--- config.mk ---
export PLATFORM = asap7
export DESIGN_NAME = csr_access_unit
export DESIGN_NICKNAME = d
export VERILOG_FILES = /design/src/rtl/csr_access_unit.sv
export SDC_FILE = /design/constraint.sdc
export NUM_CORES = 1
export LEC_CHECK = 0
export BUFFER_PORTS_ARGS = -buffer_cell BUFx4_ASAP7_75t_R
export CORE_MARGIN = 1.2
export CORE_UTILIZATION = 50
export CORNER = TC
export DETAILED_ROUTE_END_ITERATION = 10
export GPL_TIMING_DRIVEN = 0
export PLACE_DENSITY = 0.84
export SYNTH_ARGS = -nofsm -noshare
export SYNTH_HDL_FRONTEND = slang
export SYNTH_SLANG_ARGS = --single-unit
--- constraint.sdc ---
# times in ps, capacitances in fF
create_clock -name clk -period 295 [get_ports clk]
set_input_delay 59 -clock clk [delete_from_list [all_inputs] [get_ports clk]]
set_output_delay 59 -clock clk [all_outputs]
set_load 1 [all_outputs]
--- src/rtl/csr_access_unit.sv ---
// CSR access unit: turns decoded CSRRW/RS/RC (and immediate forms) into READ/WRITE
// command sequences toward the CSR file and returns the old CSR value for rd writeback.
module csr_access_unit #(
    parameter int XLEN   = 32,
    parameter int ADDR_W = 12
) (
    input  logic              clk,
    input  logic              reset_n,
    input  logic              req_valid,
    output logic              req_ready,
    input  logic [2:0]        req_op,
    input  logic [ADDR_W-1:0] req_csr,
    input  logic [XLEN-1:0]   req_src,
    input  logic              req_rs1_zero,
    input  logic [4:0]        req_rd,
    input  logic              kill,
    output logic [1:0]        csr_cmd,
    output logic [ADDR_W-1:0] csr_addr,
    output logic [XLEN-1:0]   csr_wdata,
    input  logic [XLEN-1:0]   csr_rdata,
    input  logic              csr_stall,
    input  logic              read_illegal,
    input  logic              write_illegal,
    output logic              resp_valid,
    input  logic              resp_ready,
    output logic [XLEN-1:0]   resp_data,
    output logic [4:0]        resp_rd,
    output logic              resp_illegal
);

    typedef enum logic [1:0] {S_IDLE, S_READ, S_WRITE, S_RESP} state_t;
    typedef enum logic [1:0] {OP_RW, OP_RS, OP_RC} op_t;

    localparam logic [1:0] CMD_NONE  = 2'd0;
    localparam logic [1:0] CMD_READ  = 2'd1;
    localparam logic [1:0] CMD_WRITE = 2'd2;

    state_t            state, state_next;
    op_t               req_kind, op_q;
    logic [ADDR_W-1:0] csr_q;
    logic [XLEN-1:0]   src_q, old_q, resp_data_q, write_value;
    logic [4:0]        rd_q;
    logic              do_read_q, do_write_q, resp_illegal_q;
    logic              accept, req_do_read, req_do_write, read_fault;

    always_comb begin
        // NOTE: every signal written in always_comb gets a default first, so no path infers a latch.
        req_kind = OP_RW;
        case (req_op)
            3'd2, 3'd6: req_kind = OP_RS;
            3'd3, 3'd7: req_kind = OP_RC;
            default:    req_kind = OP_RW;
        endcase
    end

    assign req_do_write = (req_kind == OP_RW) || !req_rs1_zero;
    assign req_do_read  = !((req_kind == OP_RW) && (req_rd == 5'd0));
    assign accept       = (state == S_IDLE) && req_valid && !kill;
    // A read that precedes a write also fails if the later write would be illegal.
    assign read_fault   = read_illegal || (do_write_q && write_illegal);

    always_comb begin
        write_value = src_q;
        case (op_q)
            OP_RS:   write_value = old_q | src_q;
            OP_RC:   write_value = old_q & ~src_q;
            default: write_value = src_q;
        endcase
    end

    always_ff @(posedge clk) begin
        // NOTE: sequential state uses non-blocking (<=) so every register samples pre-edge values.
        if (!reset_n) state <= S_IDLE;
        else          state <= state_next;
    end

    always_comb begin
        state_next = state;
        case (state)
            S_IDLE:  if (accept) state_next = req_do_read ? S_READ : S_WRITE;
            S_READ: begin
                if (kill)            state_next = S_IDLE;
                else if (!csr_stall) state_next = (read_fault || !do_write_q) ? S_RESP : S_WRITE;
            end
            S_WRITE: if (!csr_stall) state_next = S_RESP;
            S_RESP:  if (kill || resp_ready) state_next = S_IDLE;
            default: state_next = S_IDLE;
        endcase
    end

    always_comb begin
        req_ready    = 1'b0;
        csr_cmd      = CMD_NONE;
        csr_addr     = '0;
        csr_wdata    = '0;
        resp_valid   = 1'b0;
        resp_data    = '0;
        resp_rd      = '0;
        resp_illegal = 1'b0;
        case (state)
            S_IDLE: req_ready = !kill;
            S_READ: begin
                csr_cmd  = CMD_READ;
                csr_addr = csr_q;
            end
            S_WRITE: begin
                // The command is suppressed while the address decodes as write-illegal.
                csr_cmd   = write_illegal ? CMD_NONE : CMD_WRITE;
                csr_addr  = csr_q;
                csr_wdata = write_value;
            end
            S_RESP: begin
                resp_valid   = 1'b1;
                resp_data    = resp_data_q;
                resp_rd      = rd_q;
                resp_illegal = resp_illegal_q;
            end
            default: ;
        endcase
    end

    always_ff @(posedge clk) begin
        if (!reset_n) begin
            op_q           <= OP_RW;
            csr_q          <= '0;
            src_q          <= '0;
            rd_q           <= '0;
            do_read_q      <= 1'b0;
            do_write_q     <= 1'b0;
            old_q          <= '0;
            resp_data_q    <= '0;
            resp_illegal_q <= 1'b0;
        end else begin
            case (state)
                S_IDLE: if (accept) begin
                    op_q           <= req_kind;
                    csr_q          <= req_csr;
                    src_q          <= req_src;
                    rd_q           <= req_rd;
                    do_read_q      <= req_do_read;
                    do_write_q     <= req_do_write;
                    old_q          <= '0;
                    resp_data_q    <= '0;
                    resp_illegal_q <= 1'b0;
                end
                S_READ: if (!kill && !csr_stall) begin
                    if (read_fault) begin
                        resp_illegal_q <= 1'b1;
                        resp_data_q    <= '0;
                    end else begin
                        old_q <= csr_rdata;
                        if (!do_write_q) resp_data_q <= csr_rdata;
                    end
                end
                S_WRITE: if (!csr_stall) begin
                    if (write_illegal) begin
                        resp_illegal_q <= 1'b1;
                        resp_data_q    <= '0;
                    end else begin
                        resp_data_q <= old_q;
                    end
                end
                default: ;
            endcase
        end
    end

endmodule

==> results of run 1 <==
[synthesized netlist by cell type, drive strengths merged]
cell and n:
OR5 1, OR3 2, OR4 4, OA211 84
INV 43, NOR3 1, NAND2 86, AO32 33
OR2 1, OAI21 33, AND2 7, NOR2 119
BUF 75, OA21 132, DFFHQN 119, AO21 2
AND3 40
[final cells by class]
cell class / count / area share [%]
multi-input combinational: 545 / 41.6
sequential: 119 / 25.0
timing repair buffer: 217 / 19.5
buffer: 72 / 6.02
clock buffer: 26 / 4.03
tap: 102 / 2.14
inverter: 43 / 1.46
clock inverter: 6 / 0.357
[where the power goes]
part	switching, µW	internal [µW]
Combinational	437	516
Sequential	119	643
Clock	217	405
Total	774	1560
[cells in the final DEF, fill, tap and decap left out, types with 3 or more instances in the layout]
cell type,Yosys,layout
OA211x2,84,84
AND2x2,7,5
DFFHQNx1,119,119
OR4x1,4,4
BUFx4,0,91
NAND2x1,85,79
BUFx12f,3,16
BUFx10,0,19
NOR2x1,119,70
INVx3,0,5
BUFx3,14,34
INVx1,43,39
INVx5,0,3
AO32x1,33,33
BUFx24,0,3
NAND2x2,1,7
OA21x2,132,132
BUFx2,55,34
NOR2x2,0,49
AND3x1,39,38
OAI21x1,33,33
BUFx6f,1,107
BUFx4f,2,11
[how the worst min path moves through the flow]
stage                         startpoint  slack, ps             end
after floorplan           resp_illegal_q         66  resp_illegal_q
after global placement    resp_illegal_q         68  resp_illegal_q
after detailed placement  resp_illegal_q         68  resp_illegal_q
after CTS                    req_src[20]         10       src_q[20]
after global routing         req_src[24]          8       src_q[24]
final                        req_src[20]         12       src_q[20]
[sequential cells by signal (all words and copies together) (netlist names)]
signal and cells:
op_q 2, old_q 32, csr_q 12, state 2
resp_data_q 32, do_write_q 1, resp_illegal_q 1, src_q 32
rd_q 5
[through the flow]
stage	instance area, µm²	util [%]	std cells	power, µW
2_1_floorplan	97.3	-	782	1320
3_3_place_gp	118	61.9	1060	1470
3_5_place_dp	118	61.9	1060	1480
4_1_cts	135	70.9	1117	2240
5_1_grt	139	72.8	1130	2390
6_report	139	72.8	1130	2340
[cell families (layout without fill, tap and decap cells)]
family                 count (synthesis)  after routing  synth area share (%)
and+or+nand+nor                      261            261                  23.8
AOI/OAI and AO/OA                    284            284                  32.0
buffers and inverters                118            364                  8.51
DFF                                  119            119                  35.7
[worst max-delay path, cell delays in order, from the launching register on]
cell,delay (ps)
DFFHQNx1,60
INVx2,20
NAND2x2,29
BUFx6f,31
OAI21x1,12
OA21x2,20
OA21x2,25
BUFx6f,17
[layer usage]
layer	share of wire, %	track usage [%]	up-vias
M1	-	-	3193
M7	0	0	-
M6	0	0	0
M3	46	22.8	688
M5	6.0	5.46	4
M4	13	4.93	134
M2	34	27.4	4417
[timing repair]
action / CTS / global route
gates cloned: 5 / 5
pin swaps: 21 / 27
gates resized for setup: 267 / 79
hold endpoints to repair: 0 / 0
endpoints found under the setup margin: 85 / 190
hold buffers: 0 / 0
setup buffers: 22 / 13
==> results.md, run 1 <==
* DRC viols at 0
* CP endpoint kind: output port
* Critical Path Sink: csr_wdata[1]
* Normalized max-slew margin at 79.9%
* Global-route wire length before repair at ~4100 µm
* Worst-Skew Late Latency at 86 ps
* Starting Density at 50.9%
* Status: finished with violations
* Multi-input gate area at 57.8 µm²
* DRT Wirelength at between 2000 and 3000 µm
* GRT Total Usage at 12.3%
* R2R Setup Slk at 2 ps
* Worst setup SP type: register
* CTS Buf Count at 17
* GR Overflow Total at 0
* Post-synth top area share at 35.7%
* Min-Delay Path Class: input pin to register
* Setup repair after global routing missed its margin: true
* Final hold viol count at 0
* Port Buffers at 176
* Max Freq at 2.78 GHz
* Final Cycle Share at 122%
* Worst-path fanout max at 10
* Register-to-Register Path Depth at 10
* Synth cell types at 23
* Failing checks: negative setup slack
* Die Ht at between 15 and 20 µm
* Pin count of the biggest net entering global routing at 17
* DR pass1 iterations at 4
* Syn. warnings at 1
* Routed WL per cell at between 2 and 3 µm
* Final setup margin at -64.4 ps
* Leakage power at 0.165 µW
* Die X at 16.3 µm
* CTS Root Cell: BUFx4
* # IOs at 179
* Via count at 8436
* Start of the worst register-to-register path: state[1]
* Via density at about 7.5
* Worst Hold Margin at 12.2 ps
* H-tree depth at 4
* Slew @ Worst Pin at 64.4 ps
* Register Area at 34.7 µm²
* Fin. max-slew vios at 0
* Row Count at slightly above 50
* Setup crit start: op_q[1]
* Maximum VDD drop at 5.70 mV
* Synth area leader: DFFHQNx1
* Final setup viols at between 80 and 90
* Crit path time final at 359 ps
* P per Cell Area at 16800 nW/µm²
* ANT nets after route at 0
* Post-layout nets at 1108
* CTS Sinks at 119
* Worst reg2reg path endpoint: resp_data_q[1]
* DP Wirelength at 1930 µm
* WL M4 at 382 µm
* Total negative slack at -3946 ps
* Syn Inst Count at 782
* Synth Register Bits at 119
* Worst EP arrival at ~300 ps
* Area growth from synthesis to layout at 42.9%
* Antenna cells at 0
* Fillcell total at 852
* TritonCTS clock tree: done
* Setup CP Type: register to output port
* CTS max path bufs at 2
* Post-Syn Area per Cell at 0.124 µm²
* M3 wire length at ~1300 µm
* Syn Nets at approximately 880
* Data required, critical path at 236 ps
* DRT iter0 DRCs at 215
* Die area at ~270 µm²
* Vias in the first global route at a little under 8k
* M2 WL at 971 µm
* MaxCap Viol Count at 0
* Sequential fraction of the synthesis area at between 30% and 40%
* Layout cell share with drive strength beyond 1 at 59.0%
* Synth area leaders: DFFHQNx1 36%, OA21x2 14%, NOR2x1 11%
* Mapped Area at 97.3 µm²
* Pre-CTS WS at -52.1 ps
* Worst hold stages at 2
* Post-Route Skew at roughly 6.3 ps
* CTS clk-pin slew, worst paths at 15 ps
* GP Congestion at 0.580
* Core Box Area at between 150 and 200 µm²
Power figures use the tool's default switching activity.
==> run 2, diff against run 1 <==
--- a/config.mk
+++ b/config.mk
@@ -11,7 +11,10 @@
 export CORNER = TC
 export DETAILED_ROUTE_END_ITERATION = 10
 export GPL_TIMING_DRIVEN = 0
+export HOLD_SLACK_MARGIN = 8.0
 export PLACE_DENSITY = 0.84
+export RECOVER_POWER = 25
 export SYNTH_ARGS = -nofsm -noshare
 export SYNTH_HDL_FRONTEND = slang
 export SYNTH_SLANG_ARGS = --single-unit
+export TNS_END_PERCENT = 10
==> results.md, run 2 (same netlist as run 1, synthesis figures left out) <==
* Status: finished with violations
* Failing checks: negative setup slack
* Comb pwr share at 37.7%
* Worst hold stages at 2
* Final hold viol count at 0
* Global-route wire length before repair at 3910 µm
* GRT Total Usage at 11.7%
* GP Congestion at ~0.58
* Maximum VDD drop at around 5.7 mV
* Final Cycle Share at 122%
* Max Freq at between 2 and 3 GHz
* Final setup viols at between 150 and 200
* CTS max path bufs at 2
* Worst path slowest cell: DFFHQNx1
* Setup repair after global routing missed its margin: true
* Normalized max-slew margin at 79.6%
* Leakage power at 0.145 µW
* Worst Hold Launch: req_src[21]
* Start of the worst register-to-register path: state[1]
* Clock power frac at 28.4%
* Post-Route Skew at 7.15 ps
* R2R Setup Slk at -31 ps
* # IOs at 179
* Port Buffers at roughly 180
* Slowest stage delay, CP at ~60 ps
* Sw Share at 32.1%
* Flop pwr share at 33.9%
* GR Overflow Total at 0
* Antenna cells at 0
* DR pass1 iterations at 4
* Fin. max-slew vios at 0
* CTS Root Cell: BUFx4
* DRT iter0 DRCs at 129
* CP endpoint kind: output port
* Worst setup SP type: register
* P per Cell Area at 16800 nW/µm²
* Via density at 7.26
* CTS clk-pin slew, worst paths at 15 ps
* Routed WL per cell at 2.32 µm
* Worst-Skew Late Latency at 87 ps
* Internal power at 1480 µW
* Most frequent cells in the layout: 132 x OA21x2, 131 x BUFx4, 119 x DFFHQNx1
* Critical-path cell list: INVx2 -> NAND2x2 -> BUFx6f -> OAI21x1 -> OA21x2 -> OA21x2 -> BUFx6f
* Final setup margin at -64.2 ps
* CTS Sinks at 119
* Layout cell share with drive strength beyond 1 at a little over half
* Total negative slack at -4898 ps
* Hold worst-path end: src_q[21]
* Regs by FF count: old_q x32, resp_data_q x32, src_q x32
* Register-to-Register Path Depth at 11
* Pre-CTS WS at -52.1 ps
* DRC viols at 0
* Min-Delay Path Class: input pin to register
* Via count at slightly above 8k
* Die X at approximately 16 µm
* TritonCTS clock tree: done
* Worst-path fanout max at 10
* Row Count at 51
* ANT nets after route at 0
* NetSw at 701 µW
* H-tree depth at 4
* Die area at 267 µm²
* MaxCap Viol Count at 0
* Crit path time final at 359 ps
* Area growth from synthesis to layout at 33.8%
* Slew @ Worst Pin at 65.4 ps
* DP Wirelength at 1930 µm
* Post-layout nets at between 1k and 1.5k
* Die Ht at 16.3 µm
* Setup CP Type: register to output port
* Most common cell after layout, fill and taps aside: OA21x2
* CTS Buf Count at 17
* Data required, critical path at 236 ps
* Core Box Area at 191 µm²
* Starting Density at approximately half
* Worst reg2reg path endpoint: resp_data_q[30]
* Pin count of the biggest net entering global routing at 17
* Worst EP arrival at between 300 and 400 ps
* Vias in the first global route at 7567
* DRT Wirelength at approximately 2600 µm
-- run 2: cell count changes in the layout (fill, tap and decap cells not counted), moves of 5 or more --
cell / delta
BUFx12f: -11
NOR2x1: +41
BUFx4: +40
NAND2x2: -5
BUFx2: +9
NOR2x2: -41
NAND2x1: +5
BUFx6f: -49
BUFx3: -9
-- run 2: area by class of cell --
| type | count | area, µm² |
|---|---|---|
| plain buffers | 74 | 7.55 |
| well taps | 102 | 2.97 |
| clock buffers | 26 | 5.60 |
| clock inverters | 6 | 0.496 |
| inverters | 43 | 1.98 |
| multi-input cells | 545 | 55.1 |
| flip-flops and latches | 119 | 34.7 |
| fillers | 962 | 61.0 |
| repair buffers | 195 | 21.8 |
-- run 2: power by group through the flow --
stage | clock network [µW] | logic [µW] | registers, µW
6_report | 621 | 823 | 741
3_5_place_dp | 0 | 725 | 754
2_1_floorplan | 0 | 583 | 741
3_3_place_gp | 0 | 719 | 754
4_1_cts | 623 | 814 | 741
5_1_grt | 638 | 859 | 746
-- run 2: worst max-delay path by stage --
stage | startpoint | end | slack (ps) | depth (start not counted)
floorplan | state[0] | csr_addr[0] | 3 | 7
global placement | state[0] | csr_addr[3] | -50 | 8
detailed placement | state[0] | csr_addr[10] | -52 | 8
CTS | op_q[1] | csr_wdata[26] | -66 | 7
global route | op_q[1] | csr_wdata[1] | -75 | 7
finish | op_q[1] | csr_wdata[1] | -64 | 7
-- run 2: timing repair --
action | CTS | global route
resized for setup | 131 | 38
hold buffers | 0 | 1
pin swaps | 29 | 16
gates cloned | 2 | 2
setup buffers | 13 | 1
endpoints found under the hold margin | 0 | 1
endpoints found under the setup margin | 85 | 156
-- run 2: per-layer routing --
metal | routed length, µm | up-vias | track usage, % | part of all wire (%)
M4 | 345 | 125 | 4.93 | 13
M6 | 0 | 0 | 0 | 0
M7 | 0 | - | 0 | 0
M2 | 943 | 4195 | 26.9 | 37
M5 | 174 | 4 | 5.51 | 6.8
M1 | - | 3153 | - | -
M3 | 1110 | 579 | 20.3 | 43
-- run 2: per-stage QoR --
| step | area [µm²] | util (%) | power, µW | hold slack [ps] | std cells |
|---|---|---|---|---|---|
| global placement | 118 | 61.9 | 1470 | 67.6 | 1060 |
| global route | 130 | 68.1 | 2240 | 8.03 | 1110 |
| finish | 130 | 68.1 | 2180 | 11.5 | 1110 |
| floorplan | 97.3 | - | 1320 | 66.1 | 782 |
| detailed placement | 118 | 61.9 | 1480 | 68.3 | 1060 |
| CTS | 129 | 67.5 | 2180 | 10.4 | 1106 |
-- run 2: worst max-delay path: cells and delay by family, from the launching register on --
| family | cells | cell delay (ps) |
|---|---|---|
| compound gates | 3 | 56 |
| buf+inv | 3 | 67 |
| flops | 1 | 60 |
| simple gates | 1 | 29 |
==> run 3, diff against run 2 <==
--- a/config.mk
+++ b/config.mk
@@ -10,7 +10,7 @@
 export CORE_UTILIZATION = 50
 export CORNER = TC
 export DETAILED_ROUTE_END_ITERATION = 10
-export GPL_TIMING_DRIVEN = 0
+export GPL_TIMING_DRIVEN = 1
 export HOLD_SLACK_MARGIN = 8.0
 export PLACE_DENSITY = 0.84
 export RECOVER_POWER = 25
==> results.md, run 3 (same netlist as run 1, synthesis figures left out) <==
* Start of the worst register-to-register path: state[0]
* Normalized max-slew margin at 64.3%
* TritonCTS clock tree: done
* Die area at 267 µm²
* GP Congestion at 0.564
* Worst-Skew Late Latency at around 83 ps
* Post-Route Skew at 5.46 ps
* Starting Density at 50.9%
* Setup repair after global routing missed its margin: true
* Area growth from synthesis to layout at 29.6%
* Fillcell total at 990
* Post-layout nets at a little over 1k
* Die X at 16.3 µm
* Hold_buf cts at 0
* Fin. max-slew vios at 0
* P per Cell Area at 17000 nW/µm²
* Die Ht at 16.3 µm
* CP endpoint kind: output port
* Maximum VDD drop at 7.13 mV
* Vias in the first global route at roughly 7.0k
* Setup CP Type: register to output port
* Antenna cells at 0
* CTS Sinks at between 100 and 150
* CTS Root Cell: BUFx4
* Multi-input gate area at 54.6 µm²
* Final Cycle Share at 120%
* GR Overflow Total at 0
* CTS Buf Count at 17
* Layout cell share with drive strength beyond 1 at 50.2%
* Row Count at 51
* Worst setup SP type: register
* Worst Hold Launch: req_src[11]
* Max Freq at 2.82 GHz
* Status: finished with violations
* Final hold viol count at 0
* Worst-path fanout max at 32
* MaxCap Viol Count at 0
* Global-route wire length before repair at 3560 µm
* Most frequent cells in the layout: 143 x BUFx4, 132 x OA21x2, 118 x DFFHQNx1
* Worst EP arrival at 295 ps
* ANT nets after route at 0
* Min-Delay Path Class: input pin to register
* Final setup margin at -59.4 ps
* Final setup viols at 111
* Register Area at 34.7 µm²
* DRC viols at 0
* Post-layout util at 66.0%
* Leakage power at 0.139 µW
* DP Wirelength at 1660 µm
* Via count at around 7.6k
* Core Box Area at 191 µm²
* Setup crit start: state[0]
* # IOs at between 150 and 200
* GRT Total Usage at between 10% and 20%
* DR pass1 iterations at 4
* Routed WL per cell at 2.19 µm
* Port Buffers at 177
* Pin count of the biggest net entering global routing at 67
* DRT iter0 DRCs at approximately 180
* Via density at 7.21
* DRT Wirelength at about 2300 µm
* CTS clk-pin slew, worst paths at 16 ps
* H-tree depth at 4
* Most common cell after layout, fill and taps aside: BUFx4
* Worst Hold Margin at 13.6 ps
* Crit path time final at 354 ps
* Slew @ Worst Pin at roughly 110 ps
* Regs by FF count: old_q x32, resp_data_q x32, src_q x32
* CTS max path bufs at 2
* Data required, critical path at 236 ps
* Failing checks: negative setup slack
[run 3: cell count changes in the layout (fill, tap and decap cells not counted), moves of 2 or more]
cell	change
BUFx4	+12
NOR2x1	+6
BUFx3	-12
BUFx4f	-8
NOR2x2	-6
BUFx6f	-9
BUFx12f	-2
BUFx24	+2
INVx1	+2
INVx3	-4
BUFx2	-37
INVx4	-2
INVx5	+3
BUFx10	+4
[run 3: power by group]
part	internal, µW	switching [µW]	total, µW
registers	642	97.8	740
clock network	466	225	692
logic	373	343	717
[run 3: metrics by stage]
stage          area [µm²]  cells  total power, µW  setup WS (ps)  setup TNS [ps]
2_1_floorplan        97.3    782             1320           2.72               0
3_3_place_gp          116   1022             1430           18.5               0
3_5_place_dp          116   1022             1440           16.0               0
4_1_cts               126   1060             2150          -58.6           -4007
5_1_grt               126   1060             2210          -73.3           -5296
6_report              126   1060             2150          -59.4           -3916
[run 3: path summary, 6_finish.rpt]
| path | endpoint | slack [ps] | depth (start not counted) |
|---|---|---|---|
| setup reg to reg | src_q[15] | -5 | 7 |
| setup / recovery | csr_wdata[20] | -59 | 5 |
| hold / removal | src_q[11] | 14 | 2 |
| hold reg to reg | resp_illegal_q | 71 | 2 |
[run 3: final cells by class]
class / instances / area share (%)
Clock buffer: 26 / 4.98
Inverter: 43 / 1.50
Multi-Input combinational cell: 545 / 43.3
Clock inverter: 6 / 0.497
Timing Repair Buffer: 219 / 19.9
Sequential cell: 119 / 27.5
Tap cell: 102 / 2.36
[run 3: routing by layer]
metal | routed length, µm | up-vias | part of all wire (%) | GRT usage, %
M7 | 0 | - | 0 | 0
M5 | 111 | 0 | 4.8 | 3.58
M3 | 1020 | 464 | 44 | 18.8
M1 | - | 3053 | - | -
M2 | 943 | 4017 | 41 | 25.3
M4 | 246 | 109 | 11 | 3.88
M6 | 0 | 0 | 0 | 0
[run 3: critical path, stage by stage (launching register included)]
cell	delay (ps)
DFFHQNx1	63
BUFx2	32
AND2x4	24
BUFx10	26
OA21x2	33
BUFx6f	18
[run 3: what timing repair did]
action / CTS / global route
pin swaps: 32 / 7
setup buffers: 3 / 0
gates cloned: 3 / 0
endpoints found under the hold margin: 0 / 0
endpoints found under the setup margin: 85 / 86
resized for setup: 84 / 10
